`src/rtl/clk_div_pkg.sv`:
```
// Shared constants, types and helpers for the multi-channel clock divider.
package clk_div_pkg;

    localparam int unsigned DEF_DIV_W = 26;
    localparam int unsigned DEF_HALF  = 25_000_000;

    typedef logic [DEF_DIV_W-1:0] div_t;

    // Channel-select width; a single channel still needs a 1-bit select.
    function automatic int unsigned ch_w(input int unsigned n);
        return (n <= 2) ? 1 : $clog2(n);
    endfunction

endpackage

```
`src/rtl/multi_clk_divider_if.sv`:
```
// Configuration bus of the divider: write strobe, channel select, half-period and pending flags.
interface multi_clk_divider_if
    import clk_div_pkg::*;
#(
    parameter int unsigned NUM_CH = 4,
    parameter int unsigned DIV_W  = DEF_DIV_W
);

    localparam int unsigned CH_W = ch_w(NUM_CH);

    logic              cfg_wr;
    logic [CH_W-1:0]   cfg_ch;
    logic [DIV_W-1:0]  cfg_half;
    logic [NUM_CH-1:0] cfg_pending;

    modport master (output cfg_wr, cfg_ch, cfg_half, input cfg_pending);
    modport slave  (input cfg_wr, cfg_ch, cfg_half, output cfg_pending);

endinterface

```
`src/rtl/clk_div_channel.sv`:
```
// One divider channel: half-period counter, active/pending half-period and clk_out/tick flops.
module clk_div_channel
    import clk_div_pkg::*;
#(
    parameter int unsigned DIV_W        = DEF_DIV_W,
    parameter int unsigned DEFAULT_HALF = DEF_HALF
) (
    input  logic             clk_in,
    input  logic             rst_n,
    input  logic             en,
    input  logic             sync,
    input  logic             wr,
    input  logic [DIV_W-1:0] half,
    output logic             pending,
    output logic             clk_out,
    output logic             tick
);

    localparam logic [DIV_W-1:0] ONE = DIV_W'(1);

    logic [DIV_W-1:0] cnt;
    logic [DIV_W-1:0] active;
    logic [DIV_W-1:0] pend_val;
    logic [DIV_W-1:0] wr_val;
    logic             at_end;
    logic             fall;

    always_comb begin
        wr_val = (half == '0) ? ONE : half;
        at_end = (cnt == active - ONE);
        fall   = en && at_end && clk_out;
    end

    always_ff @(posedge clk_in or negedge rst_n) begin
        if (!rst_n) begin
            cnt      <= '0;
            clk_out  <= 1'b0;
            tick     <= 1'b0;
            pending  <= 1'b0;
            active   <= DIV_W'(DEFAULT_HALF);
            pend_val <= '0;
        end else if (sync) begin
            cnt     <= '0;
            clk_out <= 1'b0;
            tick    <= 1'b0;
            pending <= 1'b0;
            if (wr)
                active <= wr_val;
            else if (pending)
                active <= pend_val;
        end else begin
            tick <= 1'b0;
            if (en) begin
                if (at_end) begin
                    cnt     <= '0;
                    clk_out <= ~clk_out;
                    tick    <= ~clk_out;
                end else begin
                    cnt <= cnt + ONE;
                end
            end
            // Swap only on the falling toggle; a write in that same cycle queues behind it.
            if (fall && pending) begin
                active  <= pend_val;
                pending <= 1'b0;
            end
            if (wr) begin
                pend_val <= wr_val;
                pending  <= 1'b1;
            end
        end
    end

endmodule

```
`src/rtl/multi_clk_divider.sv`:
```
// NUM_CH programmable square-wave / tick dividers from one fast clock with global phase sync.
module multi_clk_divider
    import clk_div_pkg::*;
#(
    parameter int unsigned NUM_CH       = 4,
    parameter int unsigned DIV_W        = DEF_DIV_W,
    parameter int unsigned DEFAULT_HALF = DEF_HALF
) (
    input  logic                clk_in,
    input  logic                rst_n,
    input  logic [NUM_CH-1:0]   ch_en,
    input  logic                sync,
    multi_clk_divider_if.slave  cfg,
    output logic [NUM_CH-1:0]   clk_out,
    output logic [NUM_CH-1:0]   tick
);

    localparam int unsigned CH_W = ch_w(NUM_CH);

    logic [NUM_CH-1:0] wr_stb;
    logic [NUM_CH-1:0] pend;

    // Out-of-range channel numbers match no strobe, so such writes are dropped.
    always_comb begin
        wr_stb = '0;
        for (int unsigned i = 0; i < NUM_CH; i++) begin
            if (cfg.cfg_wr && (cfg.cfg_ch == CH_W'(i)))
                wr_stb[i] = 1'b1;
        end
    end

    for (genvar g = 0; g < NUM_CH; g++) begin : g_ch
        clk_div_channel #(
            .DIV_W        (DIV_W),
            .DEFAULT_HALF (DEFAULT_HALF)
        ) u_ch (
            .clk_in  (clk_in),
            .rst_n   (rst_n),
            .en      (ch_en[g]),
            .sync    (sync),
            .wr      (wr_stb[g]),
            .half    (cfg.cfg_half),
            .pending (pend[g]),
            .clk_out (clk_out[g]),
            .tick    (tick[g])
        );
    end

    assign cfg.cfg_pending = pend;

endmodule
```
`src/flat_wrapper.sv`:
```
// flat-port wrapper written by rule: the top's interface ports become plain ports
module multi_clk_divider_flat import clk_div_pkg::*;
#(
    parameter int unsigned NUM_CH       = 4,
    parameter int unsigned DIV_W        = DEF_DIV_W,
    parameter int unsigned DEFAULT_HALF = DEF_HALF
)
  (clk_in, rst_n, ch_en, sync, clk_out, tick, cfg_cfg_wr, cfg_cfg_ch, cfg_cfg_half, cfg_cfg_pending);
  multi_clk_divider_if #(.NUM_CH(NUM_CH), .DIV_W(DIV_W)) cfg_i ();
  input  logic clk_in;
  input  logic rst_n;
  input  logic [NUM_CH-1:0] ch_en;
  input  logic sync;
  output logic [NUM_CH-1:0] clk_out;
  output logic [NUM_CH-1:0] tick;
  input wire logic [$bits(cfg_i.cfg_wr)-1:0] cfg_cfg_wr;
  input wire logic [$bits(cfg_i.cfg_ch)-1:0] cfg_cfg_ch;
  input wire logic [$bits(cfg_i.cfg_half)-1:0] cfg_cfg_half;
  output wire logic [$bits(cfg_i.cfg_pending)-1:0] cfg_cfg_pending;
  assign cfg_i.cfg_wr = cfg_cfg_wr;
  assign cfg_i.cfg_ch = cfg_cfg_ch;
  assign cfg_i.cfg_half = cfg_cfg_half;
  assign cfg_cfg_pending = cfg_i.cfg_pending;
  multi_clk_divider #(.NUM_CH(NUM_CH), .DIV_W(DIV_W), .DEFAULT_HALF(DEFAULT_HALF)) u_core (.clk_in(clk_in), .rst_n(rst_n), .ch_en(ch_en), .sync(sync), .cfg(cfg_i), .clk_out(clk_out), .tick(tick));
endmodule
```
`config.mk`:
```
export PLATFORM = asap7
export DESIGN_NAME = multi_clk_divider_flat
export DESIGN_NICKNAME = d
export VERILOG_FILES = /design/src/rtl/clk_div_pkg.sv /design/src/rtl/multi_clk_divider_if.sv /design/src/rtl/clk_div_channel.sv /design/src/rtl/multi_clk_divider.sv /design/src/flat_wrapper.sv
export SDC_FILE = /design/constraint.sdc
export NUM_CORES = 1
export LEC_CHECK = 0
export ABC_CLOCK_PERIOD_IN_PS = 341
export BUFFER_PORTS_ARGS = -buffer_cell BUFx4_ASAP7_75t_R
export CORE_AREA = 1 1 25.9 26.1
export CORNER = BC
export DETAILED_ROUTE_END_ITERATION = 10
export DIE_AREA = 0 0 26.9 27.1
export PLACE_DENSITY = 0.66
export SLEW_MARGIN = 5
export SYNTH_ARGS = -nofsm -noshare
export SYNTH_HDL_FRONTEND = slang
export SYNTH_SLANG_ARGS = --single-unit
export TNS_END_PERCENT = 100
```
`constraint.sdc`:
```
# times in ps, capacitances in fF
create_clock -name clk_in -period 341 [get_ports clk_in]
set_input_delay 34.1 -clock clk_in [delete_from_list [all_inputs] [get_ports clk_in]]
set_output_delay 34.1 -clock clk_in [all_outputs]
set_load 0.5 [all_outputs]
```
==> reports/results.ini, run 1 <==
[timing]
worst_slack_ps=7.480
worst_pin_slew_ps=267.1
rsz0062_at_grt=no
final.setup.tns_ps=0
relSlewSlack_pct=16.53
slew_viol_final=0
setup_violations=0
period_share_pct=97.81
hold_ws_ps=-0.2205
clock.fmax_mhz=2998
fin_crit_ps=333.5
hold_viol=2
clock-skew-final_ps=7.507

[route]
wl_per_cell_um=2.307
dr_wl_m3_um=3064
drt_iter0_drc=600
wl_um=6299
drtPass1Iterations=4
drt-m2-wl_um=2554
wl_m4_um=526
vias=21340
vias_per_cell=7.817
postRouteAntennaNets=0
drc=0

[worst_setup_path]
critPathMaxFanout=22
start_kind=flop
worstSetupEndpoint=u_core.g_ch[1].u_ch.active[1]$_DFFE_PN0P_
worstReg2RegStart=u_core.g_ch[1].u_ch.active[15]$_DFFE_PN0P_
worstPathRequired_ps=393
reg2reg_depth=9
slowest_stage=DFFASRHQNx1
max_stage_delay_ps=53
r2r_end=u_core.g_ch[1].u_ch.active[1]$_DFFE_PN0P_
path_class=reg2reg
crit_start=u_core.g_ch[1].u_ch.active[15]$_DFFE_PN0P_
reg2reg_slack_ps=7
worst_ep_arrival_time_ps=386
critPathCaptureType=flop
crit_path_cell_trace=AND4x1, AND5x2, XNOR2x2, AOI211x1, AND5x1, AND4x1, BUFx3, OR3x1, OA21x2
cpMostUsedCell=AND4x1

[layout]
final_cell_area_um2=337.8
regArea_um2=122.8
drive_gt1_share_pct=25.53
multi_input_area_um2=165.1
fillCellCount=3162
antenna_cells=0
areaGrowthSynthToFinish_pct=10.29
fin_nets=2570

[power]
power.static_leakage_nw=175.4
irDropWorstVdd_uv=4877
p_per_area_mw_per_mm2=13100

[grt]
grt_pass1_wl_um=9945
grt-ovfl-total=0
grt_pass1_vias=18840
grt_max_degree=89
track_usage_pct=10.24

[flow_run]
cap_violations=0

[place]
dp_slack_ps=13.61
place_congestion=0.5875
hpwlAfterDp_um=4574
place_area_um2=327.1
io_buffers=47

[synthesis]
async_reset_ff_share_pct=100.0
netlist.area_leader.share_pct=40.10
yosysTopAreaCell=DFFASRHQNx1
synth-seq-area-share_pct=40.10
synth.most_common_cell=DFFASRHQNx1
synth_area_leaders=DFFASRHQNx1 40%, NOR2x1 7.0%, AO21x1 6.8%
synth_warnings=1
ys_ff_latch=324
synthCells=2153
netlist_area_um2=306.3
avgSynthCellArea_um2=0.1423
ys_top_cells_by_count=324 x DFFASRHQNx1, 245 x NOR2x1, 237 x AO21x1, 147 x AND3x1, 124 x BUFx2
ys.flop_type=DFFASRHQNx1
synth_cell_type_count=42

[cts]
cts.path.max_buffers=3
clk_latency_ps=69
cts_buffers=19
clk_pin_slew_ps=15
cts_sinks=324
cts_tree=done
cts_root_buffer=BUFx8
cts_max_level=1

[floorplan]
die_width_um=26.90
start_util_pct=49.64
num_rows=92
die_h_um=27.10
pin_count=48
core_area_um2=617.0
die_area_um2=729.0

[run_status]
status=finished, violations left
violations=hold timing

[hold_path]
holdCritPathClass=in2async

==> routing by layer <==
metal	share of wire (%)	vias to the layer above	GRT usage, %
M2	41	12180	26.53
M6	0	0	0
M3	49	1139	20.33
M4	8.4	112	1.532
M1	-	7911	-
M5	2.4	0	1.712
M7	0	-	0
==> worst min-delay path by stage <==
stage | startpoint | endpoint | slack (ps)
after floorplan | rst_n | u_core.g_ch[0].u_ch.active[11]$_DFFE_PN1P_ | 8
after global placement | rst_n | u_core.g_ch[3].u_ch.cnt[19]$_DFFE_PN0P_ | 41
after detailed placement | rst_n | u_core.g_ch[3].u_ch.cnt[19]$_DFFE_PN0P_ | 41
after CTS | cfg_cfg_half[19] | u_core.g_ch[3].u_ch.pend_val[19]$_DFFE_PN0P_ | 0.8
after global routing | rst_n | u_core.g_ch[3].u_ch.cnt[22]$_DFFE_PN0P_ | 2
final | rst_n | u_core.g_ch[3].u_ch.cnt[22]$_DFFE_PN0P_ | -0.2
==> power by group <==
group | internal, mW | total [mW] | switching [mW]
Combinational | 0.899 | 1.63 | 0.731
Sequential | 1.47 | 1.72 | 0.252
Clock | 0.562 | 1.07 | 0.512
==> final cells by class <==
cell class,instances,share of cell area [%]
Multi-Input combinational cell,1558,48.86
Sequential cell,324,36.36
Timing Repair Buffer,204,5.498
Tie cell,324,4.195
Clock buffer,27,2.016
Tap cell,184,1.588
Inverter,103,1.334
Clock inverter,6,0.1511
==> worst max-delay path: cells and delay by family (launching register included) <==
kind	cells	cell delay (ps)
buffers and inverters	1	31
XOR/XNOR	1	31
AO/OA/AOI/OAI	2	26
flip-flops	1	53
AND/OR/NAND/NOR	5	168
==> timing repair <==
item,in CTS,in global routing
gates resized for setup,0,0
hold endpoints to repair,162,0
hold buffers,46,0
setup buffers,0,0
==> through the flow <==
stage,std cells,power (mW),util (%)
after detailed placement,2651,3.350,53.02
after CTS,2730,4.434,54.75
after global routing,2730,4.564,54.75
after global placement,2651,3.332,53.02
after floorplan,2476,3.082,-
final,2730,4.424,54.75
==> logic make-up (layout without fill, tap and decap cells) <==
| logic type | after synthesis | after routing | share of synthesized area (%) |
|---|---|---|---|
| adders and majority gates | 2 | 2 | 0.08568 |
| buffers and inverters | 270 | 340 | 6.002 |
| and+or+nand+nor | 879 | 879 | 27.20 |
| xor gates and xnor gates | 188 | 188 | 9.843 |
| DFF | 324 | 324 | 40.10 |
| other | 1 | 324 | 0.01428 |
| AOI/OAI and AO/OA | 489 | 489 | 16.75 |
==> cells in the final DEF (no fill, tap or decap), types with 73 or more instances in the layout <==
cell type    synthesis  layout
AND2x2              76      76
AND3x1             147     147
NAND2x1             78      78
AO21x1             237     237
OR3x1              103     103
NOR2x1             245     245
DFFASRHQNx1        324     324
XNOR2x2            108     108
INVx1              103     103
BUFx3               27     100
AND4x1              73      73
XOR2x2              80      80
TIEHIx1              1     324
==> sequential cells by signal, summed over array words and instances, names as in the netlist <==
signal                     flops
u_core.g_ch.u_ch.pend_val    104
u_core.g_ch.u_ch.cnt         104
u_core.g_ch.u_ch.clk_out       4
u_core.g_ch.u_ch.tick          4
u_core.g_ch.u_ch.active      104
u_core.g_ch.u_ch.pending       4
No activity file was read; power rests on OpenSTA's default activity.
==> inputs of run 2 (changes only) <==
--- a/config.mk
+++ b/config.mk
@@ -7,11 +7,13 @@
 export LEC_CHECK = 0
 export ABC_CLOCK_PERIOD_IN_PS = 341
 export BUFFER_PORTS_ARGS = -buffer_cell BUFx4_ASAP7_75t_R
-export CORE_AREA = 1 1 25.9 26.1
+export CELL_PAD_IN_SITES_DETAIL_PLACEMENT = 1
+export CELL_PAD_IN_SITES_GLOBAL_PLACEMENT = 2
+export CORE_AREA = 1 1 28.8 29
 export CORNER = BC
 export DETAILED_ROUTE_END_ITERATION = 10
-export DIE_AREA = 0 0 26.9 27.1
-export PLACE_DENSITY = 0.66
+export DIE_AREA = 0 0 29.8 30
+export PLACE_DENSITY = 0.75
 export SLEW_MARGIN = 5
 export SYNTH_ARGS = -nofsm -noshare
 export SYNTH_HDL_FRONTEND = slang
==> run 2 against run 1 <==
The flow now finishes without violations. Critical path depth is the same. Core utilization fell by 10 points. Hold slack better by 3.2 ps. First-iteration DRC count decreased by 21%. Die area up 23%. Routed wire length increased by 12%. Flip-flop and latch count unchanged. Fmax increased by 0.14%. Non-clock buffer count up 25. Register-to-register slack about the same. Power rose by 3.1%. Critical path type unchanged.
==> reports/results.ini, run 2 (synthesized netlist as in run 1, its figures left out) <==
[flow_run]
cap_violations=0  ; unchanged

[layout]
final_cell_area_um2=343.1  ; +1.6%
areaGrowthSynthToFinish_pct=12.00
final_cell_mix=324 x DFFASRHQNx1, 324 x TIEHIx1, 245 x NOR2x1
antenna_cells=0  ; unchanged
drive_gt1_share_pct=26.38  ; +0.85 points
fin_nets=2596  ; +1.0%
largestRegisters=u_core.g_ch.u_ch.active x104, u_core.g_ch.u_ch.cnt x104, u_core.g_ch.u_ch.pend_val x104
fillCellCount=4830  ; +53%

[power]
irDropWorstVdd_uv=4728  ; -3.1%
p_per_area_mw_per_mm2=13290  ; +1.5%
power.static_leakage_nw=178.4  ; +1.7%
internal-power_mw=3.029  ; +3.4%
pwr-share-clk_pct=26.4  ; +2.1 points
p_comb_share_pct=35.8  ; -1.0 points
seq_power_share_pct=37.8  ; -1.1 points
finalPower_mw=4.560  ; +3.1%
p_sw_share_pct=33.57  ; -0.22 points
switchingPower_mw=1.531  ; +2.4%

[timing]
clock-skew-final_ps=8.476  ; +0.9692 ps
relSlewSlack_pct=35.34  ; +19 points
setup_violations=0  ; unchanged
fin_crit_ps=333.0  ; -0.4738 ps
rsz0062_at_grt=no
slew_viol_final=0  ; unchanged
worst_pin_slew_ps=206.9  ; -60.16 ps
final.setup.tns_ps=0  ; unchanged
period_share_pct=97.67  ; -0.14 points
hold_viol=0  ; -2
clock.fmax_mhz=3003  ; +0.14%

[worst_setup_path]
worstPathRequired_ps=403  ; +9 ps
critPathMaxFanout=20  ; -9.1%
path_buf_inv=1  ; unchanged
critPathCaptureType=flop
crit_family=simple AND/OR/NAND/NOR gates
crit_path_cell_trace=AND5x1, AND5x2, AND5x1, XNOR2x2, OR5x1, OR5x2, OAI21x1, BUFx6f, AOI21x1
cpMostUsedCell=AND5x1
path_class=reg2reg
start_kind=flop
slowest_stage=OR5x2
max_stage_delay_ps=46  ; -6 ps
worst_ep_arrival_time_ps=395  ; +9 ps

[route]
vias=21340  ; -0.019%
dr_wl_m3_um=3456  ; +13%
wl_m4_um=318  ; -40%
drt_iter0_drc=476  ; -21%
wl_per_cell_um=2.481  ; +7.5%
postRouteAntennaNets=0  ; unchanged
drtPass1Iterations=5  ; +1
drc=0  ; unchanged
wl_um=7027  ; +12%
vias_per_cell=7.534  ; -3.6%
drt-m2-wl_um=3083  ; +21%

[cts]
cts_buffers=20  ; +1
cts_sinks=324  ; unchanged
cts.path.max_buffers=3  ; unchanged
cts_root_buffer=BUFx8
cts_tree=done
clk_pin_slew_ps=17  ; +3 ps
clk_latency_ps=71  ; +2 ps
cts_max_level=1  ; unchanged

[floorplan]
core_area_um2=771.9  ; +25%
die_h_um=30  ; +11%
start_util_pct=39.68  ; -10 points
die_width_um=29.80  ; +11%
die_area_um2=894.0  ; +23%
num_rows=103  ; +12%
pin_count=48  ; unchanged

[grt]
grt-ovfl-total=0  ; unchanged
grt_max_degree=59  ; -34%
grt_pass1_wl_um=10930  ; +9.9%
m2_usage_pct=23.66  ; -2.9 points
use_m4_pct=1.061  ; -0.47 points
grt.m3_usage_pct=19.11  ; -1.2 points
busiest_layer=M2
track_usage_pct=9.320  ; -0.92 points
grt_pass1_vias=20030  ; +6.3%

[place]
place_congestion=0.6098  ; +3.8%
hpwlAfterDp_um=5100  ; +12%
io_buffers=47  ; unchanged
place_area_um2=330.3  ; +0.96%

[run_status]
status=complete, no violations

[hold_path]
holdCritPathClass=in2reg

==> run 2: cell type report <==
class | instances | area, µm² | area share, %
Timing Repair Buffer | 229 | 20.51 | 5.979
Clock buffer | 31 | 8.019 | 2.337
Multi-Input combinational cell | 1558 | 165.1 | 48.12
Tap cell | 258 | 7.523 | 2.193
Inverter | 103 | 4.505 | 1.313
Tie cell | 324 | 14.17 | 4.131
Clock inverter | 5 | 0.4520 | 0.1317
Sequential cell | 324 | 122.8 | 35.80
==> run 2: power by group through the flow <==
stage                     logic [mW]  clock network (mW)  registers (mW)
after global routing            1.71                1.26            1.74
final                           1.63                1.20            1.72
after global placement          1.60                   0            1.74
after floorplan                 1.35                   0            1.73
after CTS                       1.63                1.22            1.72
after detailed placement        1.61                   0            1.75
==> run 2: stage by stage <==
step	setup WS, ps	hold WS, ps	cells	util, %
after floorplan	8.433	8.308	2476	-
after global placement	16.43	42.22	2737	42.79
after detailed placement	13.14	42.26	2737	42.79
after CTS	9.974	0.04961	2831	44.44
after global routing	1.532	0.1234	2832	44.45
final	7.954	3.008	2832	44.45
==> run 2: tightest hold or removal path, delay by kind of cell <==
kind / cells / cell delay [ps]
compound gates: 1 / 18
buf+inv: 2 / 35
==> run 2: layer usage <==
layer / vias up / share of wire [%]
M1: 7965 / -
M2: 12560 / 44
M3: 716 / 49
M4: 101 / 4.5
M5: 0 / 2.4
M6: 0 / 0
M7: - / 0
==> run 2: path summary, 6_finish.rpt <==
path	cells after the start	endpoint	from	slack [ps]
setup reg to reg	9	u_core.g_ch[2].u_ch.active[17]$_DFFE_PN0P_	u_core.g_ch[2].u_ch.active[10]$_DFFE_PN0P_	8
hold / removal	3	u_core.g_ch[3].u_ch.pend_val[23]$_DFFE_PN0P_	cfg_cfg_half[23]	3
max in group asynchronous	5	u_core.g_ch[3].u_ch.active[11]$_DFFE_PN1P_	rst_n	212
min in group asynchronous	4	u_core.g_ch[3].u_ch.active[12]$_DFFE_PN1P_	rst_n	5
setup / recovery	9	u_core.g_ch[2].u_ch.active[17]$_DFFE_PN0P_	u_core.g_ch[2].u_ch.active[10]$_DFFE_PN0P_	8
hold reg to reg	1	u_core.g_ch[0].u_ch.active[25]$_DFFE_PN0P_	u_core.g_ch[0].u_ch.active[25]$_DFFE_PN0P_	43
==> run 2: timing repair <==
action	in CTS	in global routing
hold buffers	58	1
setup endpoints to repair	0	10
setup buffers	0	0
hold endpoints to repair	193	1
resized for setup	0	1
==> inputs of run 3 (changes only) <==
--- a/config.mk
+++ b/config.mk
@@ -8,12 +8,12 @@
 export ABC_CLOCK_PERIOD_IN_PS = 341
 export BUFFER_PORTS_ARGS = -buffer_cell BUFx4_ASAP7_75t_R
 export CELL_PAD_IN_SITES_DETAIL_PLACEMENT = 1
-export CELL_PAD_IN_SITES_GLOBAL_PLACEMENT = 2
-export CORE_AREA = 1 1 28.8 29
+export CELL_PAD_IN_SITES_GLOBAL_PLACEMENT = 1
+export CORE_AREA = 1 1 26.7 26.9
 export CORNER = BC
 export DETAILED_ROUTE_END_ITERATION = 10
-export DIE_AREA = 0 0 29.8 30
-export PLACE_DENSITY = 0.75
+export DIE_AREA = 0 0 27.7 27.9
+export PLACE_DENSITY = 0.74
 export SLEW_MARGIN = 5
 export SYNTH_ARGS = -nofsm -noshare
 export SYNTH_HDL_FRONTEND = slang
==> run 3 against run 2 <==
Hold slack got worse by 0.49 ps. Core utilization increased by 7.3 points. Register-to-register slack gained 2 ps. Combinational power hardly changed. Sequential share of layout area increased by 0.27 points. Routed wire length down 0.13%. Die area down 14%. Fmax is 0.52% higher. Power fell by 2.0%. Worst setup slack better by 1.7 ps. Cell area is 0.76% lower. Largest power group unchanged.
==> reports/results.ini, run 3 (synthesized netlist as in run 1, its figures left out) <==
[timing]
fin_crit_ps=331.3  ; -1.723 ps
clock.fmax_mhz=3018  ; +0.52%
period_share_pct=97.16  ; -0.51 points
final.setup.tns_ps=0  ; unchanged
clock-skew-final_ps=7.823  ; -0.6528 ps
setup_violations=0  ; unchanged
worst_pin_slew_ps=213.3  ; +6.345 ps
slew_viol_final=0  ; unchanged
relSlewSlack_pct=33.35  ; -2.0 points
hold_viol=0  ; unchanged
rsz0062_at_grt=no

[layout]
drive_gt1_share_pct=25.85  ; -0.53 points
antenna_cells=0  ; unchanged
fillCellCount=4435  ; -8.2%
instances_no_fill=2795  ; -1.3%
areaGrowthSynthToFinish_pct=11.16
fin_nets=2580  ; -0.62%
largestRegisters=u_core.g_ch.u_ch.active x104, u_core.g_ch.u_ch.cnt x104, u_core.g_ch.u_ch.pend_val x104
final_cell_mix=324 x DFFASRHQNx1, 324 x TIEHIx1, 245 x NOR2x1

[worst_setup_path]
worst_ep_arrival_time_ps=385  ; -10 ps
max_stage_delay_ps=46  ; about the same
start_kind=flop
cpMostUsedCell=OR5x1
crit_path_cell_trace=AND3x1, AND5x2, AND5x1, XNOR2x2, OR5x1, OR5x1, BUFx6f, OA211x2, AOI21x1
critPathMaxFanout=30  ; +50%
slowest_stage=DFFASRHQNx1
reg2reg_slack_ps=10  ; +2 ps
worstReg2RegStart=u_core.g_ch[2].u_ch.active[15]$_DFFE_PN0P_
critPathCaptureType=flop
path_class=reg2reg
worstPathRequired_ps=395  ; -8 ps
crit_start=u_core.g_ch[2].u_ch.active[15]$_DFFE_PN0P_
reg2reg_depth=9  ; unchanged
r2r_end=u_core.g_ch[2].u_ch.active[7]$_DFFE_PN0P_

[flow_run]
cap_violations=0  ; unchanged

[hold_path]
min_to=u_core.g_ch[3].u_ch.pend_val[11]$_DFFE_PN0P_
min_from=cfg_cfg_half[11]
holdCritPathClass=in2reg
hold_path_depth=3  ; unchanged

[cts]
cts_buffers=19  ; -5.0%
cts_sinks=324  ; unchanged
cts_root_buffer=BUFx8
clk_pin_slew_ps=18  ; about the same
cts_tree=done
ctsResizeCount=0  ; unchanged
clk_latency_ps=73  ; about the same
cts_max_level=1  ; unchanged
cts.path.max_buffers=3  ; unchanged
postCtsSetupBuffers=0  ; unchanged

[power]
seq_power_share_pct=38.6  ; +0.8 points
p_comb_share_pct=36.5  ; +0.7 points
p_per_area_mw_per_mm2=13120  ; -1.3%
p_sw_share_pct=34.63  ; +1.1 points
irDropWorstVdd_uv=5429  ; +15%
pwr-share-clk_pct=24.8  ; -1.6 points
internal-power_mw=2.920  ; -3.6%
switchingPower_mw=1.547  ; +1.1%
power.static_leakage_nw=175.9  ; -1.4%

[floorplan]
die_area_um2=772.8  ; -14%
die_h_um=27.90  ; -7.0%
pin_count=48  ; unchanged
start_util_pct=46.56  ; +6.9 points
num_rows=95  ; -7.8%
die_width_um=27.70  ; -7.0%
core_area_um2=657.9  ; -15%

[run_status]
status=complete, no violations

[route]
drc=0  ; unchanged
wl_per_cell_um=2.511  ; +1.2%
wl_um=7018  ; -0.13%
vias=21700  ; +1.7%
drtPass1Iterations=6  ; +1
drt_iter0_drc=554  ; +16%
postRouteAntennaNets=0  ; unchanged
vias_per_cell=7.762  ; +3.0%

[place]
hpwlAfterDp_um=5086  ; -0.27%
place_congestion=0.5875  ; -3.7%
dp_cells=2703  ; -1.2%
io_buffers=47  ; unchanged

[grt]
grt_max_degree=53  ; -10%
grt-ovfl-total=0  ; unchanged
grt_pass1_wl_um=10930  ; unchanged
track_usage_pct=10.80  ; +1.5 points
grt_pass1_vias=19970  ; -0.28%

[run 3: changes by cell type in the layout (fill, tap and decap cells not counted), sizes merged]
cell     before  now
BUF         260  238
CKINVDC       0    1
INV         108  112
[run 3: cell type report]
cell class              count  area, µm²  area share [%]
repair buffers            214      19.27           5.661
multi-input cells        1558      165.1           48.48
inverters                 103      4.505           1.323
tie cells                 324      14.17           4.162
flip-flops and latches    324      122.8           36.07
clock inverters            10      1.210          0.3554
clock buffers              24      6.503           1.910
well taps                 238      6.940           2.038
[run 3: critical path: cells and delay by family, from the launching register on]
family | cells | cell delay, ps
xor+xnor | 1 | 25
compound gates | 2 | 37
buf+inv | 1 | 26
flops | 1 | 46
simple gates | 5 | 172
[run 3: worst max-delay path by stage]
stage | endpoint | slack [ps]
after floorplan | u_core.g_ch[2].u_ch.active[21]$_DFFE_PN1P_ | 8
after global placement | u_core.g_ch[2].u_ch.cnt[12]$_DFFE_PN0P_ | 18
after detailed placement | u_core.g_ch[2].u_ch.cnt[7]$_DFFE_PN0P_ | 15
after CTS | u_core.g_ch[2].u_ch.active[6]$_DFFE_PN1P_ | 11
after global routing | u_core.g_ch[2].u_ch.cnt[0]$_DFFE_PN0P_ | 0.1
final | u_core.g_ch[2].u_ch.active[7]$_DFFE_PN0P_ | 10
[run 3: stage by stage]
step                      util [%]  worst slack, ps  power, mW  hold slack (ps)  area, µm²
after floorplan                  -            8.433      3.082            8.308      320.4
after global placement       49.94            18.12      3.329            40.61      328.5
after detailed placement     49.94            14.86      3.356            37.81      328.5
after CTS                    51.71            10.96      4.474           0.6300      340.2
after global routing         51.75           0.1020      4.601          0.06391      340.5
final                        51.75            9.677      4.468            2.518      340.5
[run 3: timing repair]
item,4_1_cts,5_1_grt
hold endpoints to repair,170,5
hold buffers,54,4
endpoints found under the setup margin,0,14
[run 3: power groups by stage]
stage	Clock [mW]	Sequential (mW)	Combinational, mW
6_report	1.11	1.72	1.63
5_1_grt	1.16	1.74	1.70
4_1_cts	1.12	1.73	1.63
3_5_place_dp	0	1.75	1.61
3_3_place_gp	0	1.74	1.59
2_1_floorplan	0	1.73	1.35
[run 3: per-layer routing]
layer / up-vias / global-route usage, % / wire, µm
M7: - / 0 / 0
M6: 0 / 0 / 0
M1: 7932 / - / -
M2: 12750 / 27.15 / 2870
M3: 935 / 22.94 / 3603
M5: 0 / 1.211 / 106
M4: 77 / 1.188 / 437
